==> src/rtl/mac_conv_sequencer.sv <==
// mac_conv_sequencer
//   Controller for one PE MAC (2x2..5x5 filter, 1-bit ifmap, FILTER_WIDTH-bit
//   weights). It accepts one layer config and loads N = size+2 filter rows.
//   It then walks every (row, col) of a dim x dim ofmap. For each position it
//   takes one ifmap window, issues one MAC op, and returns the result tagged
//   with its (row, col). Only one MAC op is outstanding at any time.
//
// Ports
//   clk, rst_n                 clock, asynchronous active-low reset
//   cfg_valid/ready/size/dim   layer config handshake (ready only in IDLE)
//   flt_valid/ready/data       filter rows, row1 first (ready only in LOAD)
//   win_valid/ready/data       ifmap window (ready only in FETCH)
//   mac_valid/ready            MAC request; mac_size, mac_row1..5, mac_ifmap
//   rsp_valid/ready/data       MAC result (ready only in WAIT)
//   out_valid/ready/data       tagged result, with out_row / out_col
//   done                       one-cycle pulse after the last result is taken
//
// Build option
//   MAC_SEQ_STALL_CNT_EN  adds stall_cnt[15:0]. It counts cycles spent in
//                         ISSUE with !mac_ready and in EMIT with !out_ready.
//                         It clears on cfg accept and saturates at all-ones.
//
// state  | meaning
// IDLE   | waiting for a layer config
// LOAD   | receiving filter rows 1..N
// FETCH  | waiting for the next ifmap window
// ISSUE  | presenting the MAC request
// WAIT   | waiting for the MAC result
// EMIT   | presenting the tagged result
// DONE   | one-cycle completion pulse
module mac_conv_sequencer #(
  parameter int FILTER_WIDTH = 8,
  parameter int OUTPUT_WIDTH = 12,
  parameter int DIM_W        = 5
) (
  input  logic                      clk,
  input  logic                      rst_n,
  input  logic                      cfg_valid,
  output logic                      cfg_ready,
  input  logic [1:0]                cfg_size,
  input  logic [DIM_W-1:0]          cfg_dim,
  input  logic                      flt_valid,
  output logic                      flt_ready,
  input  logic [5*FILTER_WIDTH-1:0] flt_data,
  input  logic                      win_valid,
  output logic                      win_ready,
  input  logic [24:0]               win_data,
  output logic                      mac_valid,
  input  logic                      mac_ready,
  output logic [1:0]                mac_size,
  output logic [5*FILTER_WIDTH-1:0] mac_row1,
  output logic [5*FILTER_WIDTH-1:0] mac_row2,
  output logic [5*FILTER_WIDTH-1:0] mac_row3,
  output logic [5*FILTER_WIDTH-1:0] mac_row4,
  output logic [5*FILTER_WIDTH-1:0] mac_row5,
  output logic [24:0]               mac_ifmap,
  input  logic                      rsp_valid,
  output logic                      rsp_ready,
  input  logic [OUTPUT_WIDTH-1:0]   rsp_data,
  output logic                      out_valid,
  input  logic                      out_ready,
  output logic [OUTPUT_WIDTH-1:0]   out_data,
  output logic [DIM_W-1:0]          out_row,
  output logic [DIM_W-1:0]          out_col,
  output logic                      done
`ifdef MAC_SEQ_STALL_CNT_EN
  ,
  output logic [15:0]               stall_cnt
`endif
);

  localparam int RW = 5 * FILTER_WIDTH;

  typedef enum logic [2:0] {
    S_IDLE, S_LOAD, S_FETCH, S_ISSUE, S_WAIT, S_EMIT, S_DONE
  } state_t;

  state_t                  state_q, state_d;
  logic [1:0]              size_q;
  logic [DIM_W-1:0]        dim_q, row_q, col_q;
  logic [2:0]              row_idx_q;
  logic [RW-1:0]           filt_q [5];
  logic [24:0]             win_q;
  logic [OUTPUT_WIDTH-1:0] res_q;

  logic cfg_xfer, flt_xfer, win_xfer, mac_xfer, rsp_xfer, out_xfer;
  logic last_row_ld, last_col, last_pos;

  assign cfg_xfer = cfg_valid & cfg_ready;
  assign flt_xfer = flt_valid & flt_ready;
  assign win_xfer = win_valid & win_ready;
  assign mac_xfer = mac_valid & mac_ready;
  assign rsp_xfer = rsp_valid & rsp_ready;
  assign out_xfer = out_valid & out_ready;

  // The last filter row has index N-1, which equals size+1.
  assign last_row_ld = (row_idx_q == ({1'b0, size_q} + 3'd1));
  assign last_col    = (col_q == (dim_q - DIM_W'(1)));
  assign last_pos    = last_col && (row_q == (dim_q - DIM_W'(1)));

  always_ff @(posedge clk or negedge rst_n) begin
    if (!rst_n) state_q <= S_IDLE;
    else        state_q <= state_d;
  end

  always_comb begin
    state_d = state_q;
    case (state_q)
      S_IDLE:  if (cfg_xfer) state_d = (cfg_dim == '0) ? S_DONE : S_LOAD;
      S_LOAD:  if (flt_xfer && last_row_ld) state_d = S_FETCH;
      S_FETCH: if (win_xfer) state_d = S_ISSUE;
      S_ISSUE: if (mac_xfer) state_d = S_WAIT;
      S_WAIT:  if (rsp_xfer) state_d = S_EMIT;
      S_EMIT:  if (out_xfer) state_d = last_pos ? S_DONE : S_FETCH;
      S_DONE:  state_d = S_IDLE;
      default: state_d = S_IDLE;
    endcase
  end

  // cfg_ready is gated by rst_n so that every output reads 0 while reset is held.
  always_comb begin
    cfg_ready = 1'b0;
    flt_ready = 1'b0;
    win_ready = 1'b0;
    mac_valid = 1'b0;
    rsp_ready = 1'b0;
    out_valid = 1'b0;
    done      = 1'b0;
    case (state_q)
      S_IDLE:  cfg_ready = rst_n;
      S_LOAD:  flt_ready = 1'b1;
      S_FETCH: win_ready = 1'b1;
      S_ISSUE: mac_valid = 1'b1;
      S_WAIT:  rsp_ready = 1'b1;
      S_EMIT:  out_valid = 1'b1;
      S_DONE:  done      = 1'b1;
      default: ;
    endcase
  end

  always_ff @(posedge clk or negedge rst_n) begin
    if (!rst_n) begin
      size_q    <= '0;
      dim_q     <= '0;
      row_q     <= '0;
      col_q     <= '0;
      row_idx_q <= '0;
      win_q     <= '0;
      res_q     <= '0;
      for (int k = 0; k < 5; k++) filt_q[k] <= '0;
    end else begin
      case (state_q)
        S_IDLE: if (cfg_xfer) begin
          size_q    <= cfg_size;
          dim_q     <= cfg_dim;
          row_q     <= '0;
          col_q     <= '0;
          row_idx_q <= '0;
          // Rows this filter size never loads must read as zero at the MAC.
          for (int k = 0; k < 5; k++)
            if (k > int'(cfg_size) + 1) filt_q[k] <= '0;
        end
        S_LOAD: if (flt_xfer) begin
          filt_q[row_idx_q] <= flt_data;
          row_idx_q         <= row_idx_q + 3'd1;
        end
        S_FETCH: if (win_xfer) win_q <= win_data;
        S_WAIT:  if (rsp_xfer) res_q <= rsp_data;
        S_EMIT: if (out_xfer) begin
          if (last_col) begin
            col_q <= '0;
            row_q <= row_q + DIM_W'(1);
          end else begin
            col_q <= col_q + DIM_W'(1);
          end
        end
        default: ;
      endcase
    end
  end

  assign mac_size  = size_q;
  assign mac_row1  = filt_q[0];
  assign mac_row2  = filt_q[1];
  assign mac_row3  = filt_q[2];
  assign mac_row4  = filt_q[3];
  assign mac_row5  = filt_q[4];
  assign mac_ifmap = win_q;
  assign out_data  = res_q;
  assign out_row   = row_q;
  assign out_col   = col_q;

`ifdef MAC_SEQ_STALL_CNT_EN
  logic stall_evt;
  assign stall_evt = ((state_q == S_ISSUE) && !mac_ready) ||
                     ((state_q == S_EMIT)  && !out_ready);

  always_ff @(posedge clk or negedge rst_n) begin
    if (!rst_n)                             stall_cnt <= '0;
    else if (cfg_xfer)                      stall_cnt <= '0;
    else if (stall_evt && stall_cnt != '1)  stall_cnt <= stall_cnt + 16'd1;
  end
`endif

endmodule

==> config.mk <==
export PLATFORM = ihp-sg13g2
export DESIGN_NAME = mac_conv_sequencer
export DESIGN_NICKNAME = d
export VERILOG_FILES = /design/src/rtl/mac_conv_sequencer.sv
export SDC_FILE = /design/constraint.sdc
export NUM_CORES = 1
export LEC_CHECK = 0
export BUFFER_PORTS_ARGS = -buffer_cell sg13g2_buf_2
export CAP_MARGIN = 20
export CORE_MARGIN = 35
export CORE_UTILIZATION = 30
export CTS_CLUSTER_SIZE = 6
export DETAILED_ROUTE_END_ITERATION = 16
export PLACE_DENSITY = 0.63
export SYNTH_ARGS = -nofsm -noshare
export SYNTH_HDL_FRONTEND = slang
export SYNTH_SLANG_ARGS = --single-unit
==> constraint.sdc <==
create_clock -name clk -period 1.2 [get_ports clk]
set_input_delay 0.24 -clock clk [delete_from_list [all_inputs] [get_ports clk]]
set_output_delay 0.24 -clock clk [all_outputs]
set_load 0.01 [all_outputs]
==> flow_summary.toml, run 1 <==
[placed_design]
placed_cells = 1381
place_ws_ps = -254
hpwl_mm = 48.6
port_buffers = 347
routabilityCongestion = 0.605

[sta]
relSlewSlack_pct = 90.5
worstMarginPinSlew_ps = 238
finalSetupViolCount = 191
fmax_ghz = 0.768
rsz0062_at_grt = "true"
skew_ps = 15.0
finalCriticalPeriod_ps = 1300
setup_slack_ps = -102
setup_tns_ps = -6520
hold_viol = 0
fanout_violations = 0
min_period_over_period_pct = 108
drv_slew = 0

[floorplanning]
core_area_um2 = 63300
tap_cells = 0
ios = 348
dieArea_um2 = 105000
die_h_um = 324
die_w_um = 324
start_util_pct = 30.6
rows = 66

[yosys]
synth_mux_area_share_pct = 11.9
synth.most_common_cell = "dfrbpq_1"
mappedNetlistNets = 985
ys_seq_elements = 260
yosys_warnings = 1
yosys-top-cells-area = "dfrbpq_1, mux2_1, nand2_1, o21ai_1, buf_2"
synth_flop_cell = "dfrbpq_1"
syn_inst = 893
synth_area_per_cell_um2 = 21.7
synth.distinct_cells = 34
synth-simple-area-share_pct = 10.5
synth_xor_area_share_pct = 0.823
syn-cell-area_um2 = 19400
synth-compound-area-share_pct = 7.78
yosys.area.top_type = "dfrbpq_1"
ys_seq_area_share_pct = 65.6
synthTopCellsByCount = "dfrbpq_1, nand2_1, o21ai_1, mux2_1, buf_2"
synth_comb_area_leader = "multiplexers"
synth_top_area_share_pct = 65.6

[critical_path]
worst_r2r_endpoint = "out_row[4]"
crit_type = "reg -> out"
reg2reg_depth = 11
critPathArrivalTime_ps = 1060
r2r_start = "state_q[0]"
end_kind = "output pin"
r2r_setup_slack_ps = -100
required_ps = 960
startpoint_type = "flop"
crit_fanout = 4

[clocking]
clk_pin_slew_worst_paths_ps = 20
h-tree-depth = 3
clock-sinks = 260
clockRootBuffer = "buf_8"
cts_tree = "done"
clk_latency_ps = 330
cts_buffer_depth = 3
cts_buffers = 53

[run_status]
violations = "negative setup slack"
status = "complete, but fails checks"

[drt]
num_vias = 8782
routedWlPerCell_um = 40.7
drtAntennaViolNets = 0
drc_errors = 0
vias_per_cell = 5.91
first_pass_iters = 4
drt_iter0_drc = 339
drt-total-wl_mm = 60.4

[power]
peakVddDrop_v = 0.0381
cellPowerDensity_nw_per_um2 = 1270
p_leak_nw = 2440

[worst_hold_path]
hp-class = "in -> reg"
whs_path_depth = 2
min_from = "rsp_data[2]"
hold_end = "out_data[2]"

[final_layout]
finalNetCount = 1571
n_antenna_cell = 0
nFillCells = 3569
layout-drive-gt1-share_pct = 43.8
synthToLayoutAreaGrowth_pct = 48.0
final_cell_count_no_fill = 1486
post-route-util_pct = 45.4

[grt]
grt_pass1_vias = 9543
grt_usage_pct = 7.23
grt_max_degree = 9
antenna_found_initial = 0
grt_overflow = 0
grt_pass1_wl_mm = 84.3

[run]
cap_violations = 0
-- routing by layer --
metal,GRT usage [%],routed length [um],up-vias
Metal1,-,-,4438
Metal2,16.9,31000,4216
Metal3,12.3,28300,128
Metal4,0.123,1140,0
Metal5,0,0,-
-- cells by family after synthesis --
family / Yosys count
buffers and inverters: 74
flip-flops: 260
AND/OR/NAND/NOR: 259
AO/OA/AOI/OAI: 162
XOR/XNOR: 11
multiplexers: 127
-- per-stage QoR --
stage                     cell area, um^2  total power [mW]  hold slack (ps)
after floorplan                     19500              20.6              288
after global placement              24200              25.4              271
after detailed placement            24200              25.5              276
after CTS                           28100              36.3             80.4
after global routing                28700              38.0             61.1
final                               28700              36.6              110
-- layout make-up --
type | instances | area (um^2) | share of cell area [%]
Clock inverter | 1 | 10.9 | 0.0379
Sequential cell | 260 | 12700 | 44.4
Multi-Input combinational cell | 559 | 6450 | 22.4
Timing Repair Buffer | 589 | 7010 | 24.4
Clock buffer | 61 | 2420 | 8.42
Inverter | 16 | 92.5 | 0.322
-- flip-flops by register name (all words and copies together) (netlist names) --
signal / count
mac_ifmap: 25
mac_size: 2
state_q: 3
out_row: 5
mac_row5: 40
out_col: 5
mac_row3: 40
row_idx_q: 3
out_data: 12
mac_row4: 40
dim_q: 5
mac_row1: 40
mac_row2: 40
-- placed cells by master (no fill, tap or decap), drive strengths merged, types with 6 or more instances in the layout --
cell      n
a21oi     9
and2     10
buf     650
dfrbpq  260
inv      17
mux2    127
nand2   184
nand2b    6
nand3    14
nor2     14
nor3      9
o21ai   144
xnor2     7
-- power by group --
group | internal, mW | switching, mW
clock | 6.36 | 2.95
combinational | 5.58 | 4.90
sequential | 15.7 | 1.07
total | 27.6 | 8.93
-- worst max path at each step --
stage,to,slack (ps),depth (start not counted),start
after floorplan,out_row[3],-50,7,dim_q[0]
after global placement,mac_row4[31],-240,9,rst_n
after detailed placement,mac_row4[21],-250,8,rst_n
after CTS,mac_row4[5],-120,8,state_q[0]
after global routing,mac_row4[7],-190,9,state_q[0]
final,out_valid,-100,7,state_q[0]
-- worst max-delay path, cell delays in order, from the launching register on --
cell,delay (ps)
dfrbpq_2,200
buf_2,100
buf_8,80
nand2_2,50
nand2b_2,120
inv_2,50
buf_8,80
buf_8,70
-- timing repair --
action / 4_1_cts / 5_1_grt
setup endpoints to repair: 214 / 224
gates resized for setup: 161 / 74
pin swaps: 25 / 13
hold buffers: 0 / 0
setup buffers: 32 / 13
endpoints found under the hold margin: 0 / 0
Power figures use the tool's default switching activity.
==> run 2, diff against run 1 <==
--- a/config.mk
+++ b/config.mk
@@ -12,6 +12,7 @@
 export CTS_CLUSTER_SIZE = 6
 export DETAILED_ROUTE_END_ITERATION = 16
 export PLACE_DENSITY = 0.63
+export SETUP_SLACK_MARGIN = 0.02
 export SYNTH_ARGS = -nofsm -noshare
 export SYNTH_HDL_FRONTEND = slang
 export SYNTH_SLANG_ARGS = --single-unit
==> run 2 against run 1 <==
The flow still finishes with violations (negative setup slack). Clock skew down 8.3 ps. Sequential share of layout area shrank 0.38 points. First-iteration DRC count increased by 53%. Die area unchanged. Critical path depth increased by 7. Power rose by 0.47%. Routed wire length decreased by 1.8%. Critical path type is now reg -> reg. Largest power group unchanged.
==> flow_summary.toml, run 2 (synthesis results as in run 1) <==
[grt]
grt_max_degree = 9
grt_overflow = 0
grt_usage_pct = 7.05
grt_pass1_vias = 9414
antenna_found_initial = 0
grt_pass1_wl_mm = 82.6

[clocking]
cts_buffers = 53
cts_tree = "done"
clock-sinks = 260
cts_buffer_depth = 3
clk_latency_ps = 320
clk_pin_slew_worst_paths_ps = 20
clockRootBuffer = "buf_8"
h-tree-depth = 3

[critical_path]
critPathArrivalTime_ps = 1570
crit_type = "reg -> reg"
slowest_stage = "dfrbpq_2"
crit_fanout = 5
end_kind = "flop"
required_ps = 1390
startpoint_type = "flop"
crit_top_cell = "buf_1"
path_cells = "buf_8 > buf_16 > buf_2 > buf_16 > buf_16 > nor2_2 > buf_1 > buf_1 > buf_1 > buf_1 > buf_1 > a21oi_1 > o21ai_1 > mux2_1"
max_stage_delay_ps = 200

[sta]
worstMarginPinSlew_ps = 256
hold_viol = 0
rsz0062_at_grt = "true"
setup_tns_ps = -10390
finalCriticalPeriod_ps = 1370
min_period_over_period_pct = 115
relSlewSlack_pct = 89.8
setup_slack_ps = -175
fmax_ghz = 0.728
skew_ps = 6.69
worst_hold_slack_ps = 120
fanout_violations = 0
finalSetupViolCount = 184
drv_slew = 0

[run_status]
status = "complete, but fails checks"
violations = "negative setup slack"

[drt]
drt_iter0_drc = 519
vias_per_cell = 5.93
drt-total-wl_mm = 59.4
first_pass_iters = 4
wl_metal3_mm = 25.1
metal4WireLength_mm = 1.01
metal2Wirelength_mm = 33.2
drc_errors = 0
num_vias = 8895
drtAntennaViolNets = 0
routedWlPerCell_um = 39.6

[floorplanning]
die_w_um = 324
rows = 66
tap_cells = 0
start_util_pct = 30.6
dieArea_um2 = 105000
ios = 348
die_h_um = 324
core_area_um2 = 63300

[final_layout]
synthToLayoutAreaGrowth_pct = 49.3
nFillCells = 3573
finalNetCount = 1583
post-route-util_pct = 45.7
n_antenna_cell = 0
mostFrequentLayoutCells = "buf_2, dfrbpq_1, o21ai_1"
final_common_cell = "buf_2"
layout-drive-gt1-share_pct = 44.0

[placed_design]
hpwl_mm = 47.1
port_buffers = 347
routabilityCongestion = 0.573

[run]
cap_violations = 0

[power]
power_mw = 36.7
p_leak_nw = 2420
peakVddDrop_v = 0.0154
cellPowerDensity_nw_per_um2 = 1270

[worst_hold_path]
hp-class = "in -> reg"
-- run 2: final cells by class --
cell class              count  area [um^2]  share of cell area [%]
repair buffers            601         7220                    24.9
clock buffers              62         2430                    8.37
flip-flops and latches    260        12700                    44.0
multi-input cells         559         6470                    22.3
clock inverters             1         10.9                  0.0376
inverters                  16         94.3                   0.326
-- run 2: power breakdown --
group | total (mW) | switching [mW] | internal, mW
logic | 10.7 | 4.90 | 5.77
clock network | 9.28 | 2.91 | 6.37
registers | 16.8 | 1.10 | 15.7
total | 36.7 | 8.90 | 27.8
-- run 2: timing repair --
item,CTS,global route
resized for setup,175,75
endpoints found under the hold margin,0,0
endpoints found under the setup margin,199,241
setup buffers,47,21
hold buffers,0,0
pin swaps,37,31
-- run 2: path summary, 6_finish.rpt --
kind,slack [ps],to,from,depth (start not counted)
hold reg to reg,280,mac_row3[24],mac_row3[24],2
setup reg to reg,-170,state_q[2],state_q[2],14
min in group asynchronous,300,mac_row3[34],rst_n,2
hold / removal,120,out_data[9],rsp_data[9],2
setup / recovery,-170,state_q[2],state_q[2],14
max in group asynchronous,140,mac_row5[3],rst_n,5
-- run 2: per-layer routing --
metal | share of wire [%] | up-vias | track usage (%)
Metal5 | 0 | - | 0
Metal4 | 1.7 | 0 | 0.0830
Metal1 | - | 4472 | -
Metal3 | 42 | 126 | 10.9
Metal2 | 56 | 4297 | 18.0
-- run 2: critical path, delay by kind of cell (launching register included) --
family | cells | cell delay (ps)
buffers and inverters | 10 | 770
AND/OR/NAND/NOR | 1 | 90
AO/OA/AOI/OAI | 2 | 90
multiplexers | 1 | 110
flip-flops | 1 | 200
-- run 2: stage by stage --
| stage | cells | instance area [um^2] | setup WS [ps] |
|---|---|---|---|
| CTS | 1483 | 28200 | -122 |
| finish | 1499 | 29000 | -175 |
| floorplan | 893 | 19500 | -48.0 |
| global placement | 1384 | 24400 | -204 |
| detailed placement | 1384 | 24400 | -252 |
| global route | 1499 | 29000 | -241 |
==> run 3, diff against run 2 <==
--- a/config.mk
+++ b/config.mk
@@ -9,6 +9,7 @@
 export CAP_MARGIN = 20
 export CORE_MARGIN = 35
 export CORE_UTILIZATION = 30
+export CTS_BUF_LIST = sg13g2_buf_2
 export CTS_CLUSTER_SIZE = 6
 export DETAILED_ROUTE_END_ITERATION = 16
 export PLACE_DENSITY = 0.63
==> run 3 against run 2 <==
The run ends with max-fanout violations, negative setup slack unresolved. Routed wire length increased by 3.7%. Clock-buffer cell count increased by 38. First-iteration DRC count increased by 8.1%. Sequential share of layout area increased by 0.088 points. Critical path depth decreased by 6. Critical endpoint is now out_valid. Via count increased by 8.1%. Global-route usage increased by 0.26 points. Final cell count increased by 11%. Sequential cell count unchanged. Sequential power about the same. Highest routed layer is now Metal5. Final area increased by 0.44%. Setup slack got worse by 160 ps.
==> flow_summary.toml, run 3 (synthesis results as in run 1) <==
[grt]
grt_pass1_vias = 9971
grt_overflow = 0
grt_pass1_wl_mm = 85.6
antenna_found_initial = 1
grt_usage_pct = 7.31
grt_max_degree = 17

[power]
peakVddDrop_v = 0.0213
pwr-share-comb_pct = 34.1
pwr-share-seq_pct = 53.1
clkPwrFrac_pct = 12.9
swShare_pct = 26.5
cellPowerDensity_nw_per_um2 = 1080
p_leak_nw = 2400
power_switching_mw = 8.35
internal_power_mw = 23.2

[sta]
min_period_over_period_pct = 128
setup_slack_ps = -337
finalCriticalPeriod_ps = 1540
finalSetupViolCount = 174
hold_viol = 0
relSlewSlack_pct = 89.4
worstMarginPinSlew_ps = 266
skew_ps = 58.3
drv_slew = 0
fanout_violations = 1
worst_hold_slack_ps = 68.6
fmax_ghz = 0.651
rsz0062_at_grt = "true"

[clocking]
clk_latency_ps = 530
h-tree-depth = 4
clk_pin_slew_worst_paths_ps = 60
cts_tree = "done"
clock-sinks = 260
cts_buffer_depth = 3
cts_buffers = 82
clockRootBuffer = "buf_2"

[floorplanning]
tap_cells = 0
ios = 348
start_util_pct = 30.6
die_h_um = 324
die_w_um = 324
core_area_um2 = 63300
dieArea_um2 = 105000
rows = 66

[drt]
drt_iter0_drc = 561
drc_errors = 0
drt-total-wl_mm = 61.6
num_vias = 9614
drtAntennaViolNets = 0
first_pass_iters = 4
vias_per_cell = 5.78
routedWlPerCell_um = 37.0

[critical_path]
crit_fanout = 4
end_kind = "output pin"
r2r_setup_slack_ps = -210
reg2reg_depth = 10
startpoint_type = "flop"
crit_type = "reg -> out"
r2r_start = "state_q[0]"
critPathArrivalTime_ps = 1300
worst_r2r_endpoint = "mac_row3[14]"
required_ps = 960

[final_layout]
finalNetCount = 1714
mostFrequentLayoutCells = "buf_2, dfrbpq_1, buf_1"
multiInputGateArea_um2 = 6330
n_antenna_cell = 0
final_common_cell = "buf_2"
stdcell_area_um2 = 29100
layout-drive-gt1-share_pct = 42.9
nFillCells = 3609
synthToLayoutAreaGrowth_pct = 49.9
seq_area_um2 = 12800

[placed_design]
hpwl_mm = 47.1
routabilityCongestion = 0.573
place_area_um2 = 24400
port_buffers = 347

[worst_hold_path]
hp-class = "in -> async"

[run_status]
violations = "max-fanout violations, negative setup slack"
status = "complete, but fails checks"

[run]
cap_violations = 0
## run 3: per-stage QoR
stage	setup WS, ps	TNS, ps	total power, mW	cells	utilization (%)
after floorplan	-48.0	-352	20.6	893	-
after global placement	-204	-38460	25.5	1384	38.5
after detailed placement	-252	-49020	25.6	1384	38.5
after CTS	-347	-18500	30.6	1646	44.1
after global routing	-470	-38600	33.0	1663	45.9
final	-337	-23440	31.5	1663	45.9
## run 3: layer usage
metal	wire (um)	share of wire, %	global-route usage (%)
Metal2	34400	56	18.8
Metal3	25700	42	11.1
Metal4	1340	2.2	0.111
Metal5	62	0.10	0
## run 3: worst max-delay path by stage
stage | start | to | slack (ps) | depth (start not counted)
CTS | state_q[2] | out_valid | -350 | 8
global route | state_q[2] | flt_ready | -470 | 7
global placement | rst_n | mac_row4[38] | -200 | 8
detailed placement | rst_n | mac_row3[32] | -250 | 8
finish | state_q[2] | out_valid | -340 | 8
floorplan | dim_q[0] | out_row[3] | -50 | 7
## run 3: power by group through the flow
| stage | Sequential (mW) | Clock, mW | Combinational, mW |
|---|---|---|---|
| 3_5_place_dp | 16.8 | 0 | 8.81 |
| 6_report | 16.7 | 4.06 | 10.7 |
| 4_1_cts | 16.6 | 4.05 | 9.90 |
| 2_1_floorplan | 17.1 | 0 | 3.52 |
| 5_1_grt | 16.9 | 4.48 | 11.5 |
| 3_3_place_gp | 16.7 | 0 | 8.75 |
## run 3: worst max-delay path, cell delays in order, from the launching register on
cell and delay (ps):
dfrbpq_2 220, buf_8 80, buf_16 70, nand2_2 40
nand2b_1 110, inv_2 40, buf_1 70, buf_2 90
buf_8 80
## run 3: layout make-up
type,count,area share [%]
inverters,16,0.318
flip-flops and latches,260,44.1
multi-input cells,559,21.8
repair buffers,703,30.2
clock buffers,100,3.12
clock inverters,25,0.524
## run 3: what timing repair did
item | 4_1_cts | 5_1_grt
pin swaps | 29 | 34
endpoints found under the hold margin | 230 | 0
hold buffers | 84 | 0
endpoints found under the setup margin | 250 | 291
resized for setup | 107 | 156
setup buffers | 73 | 38
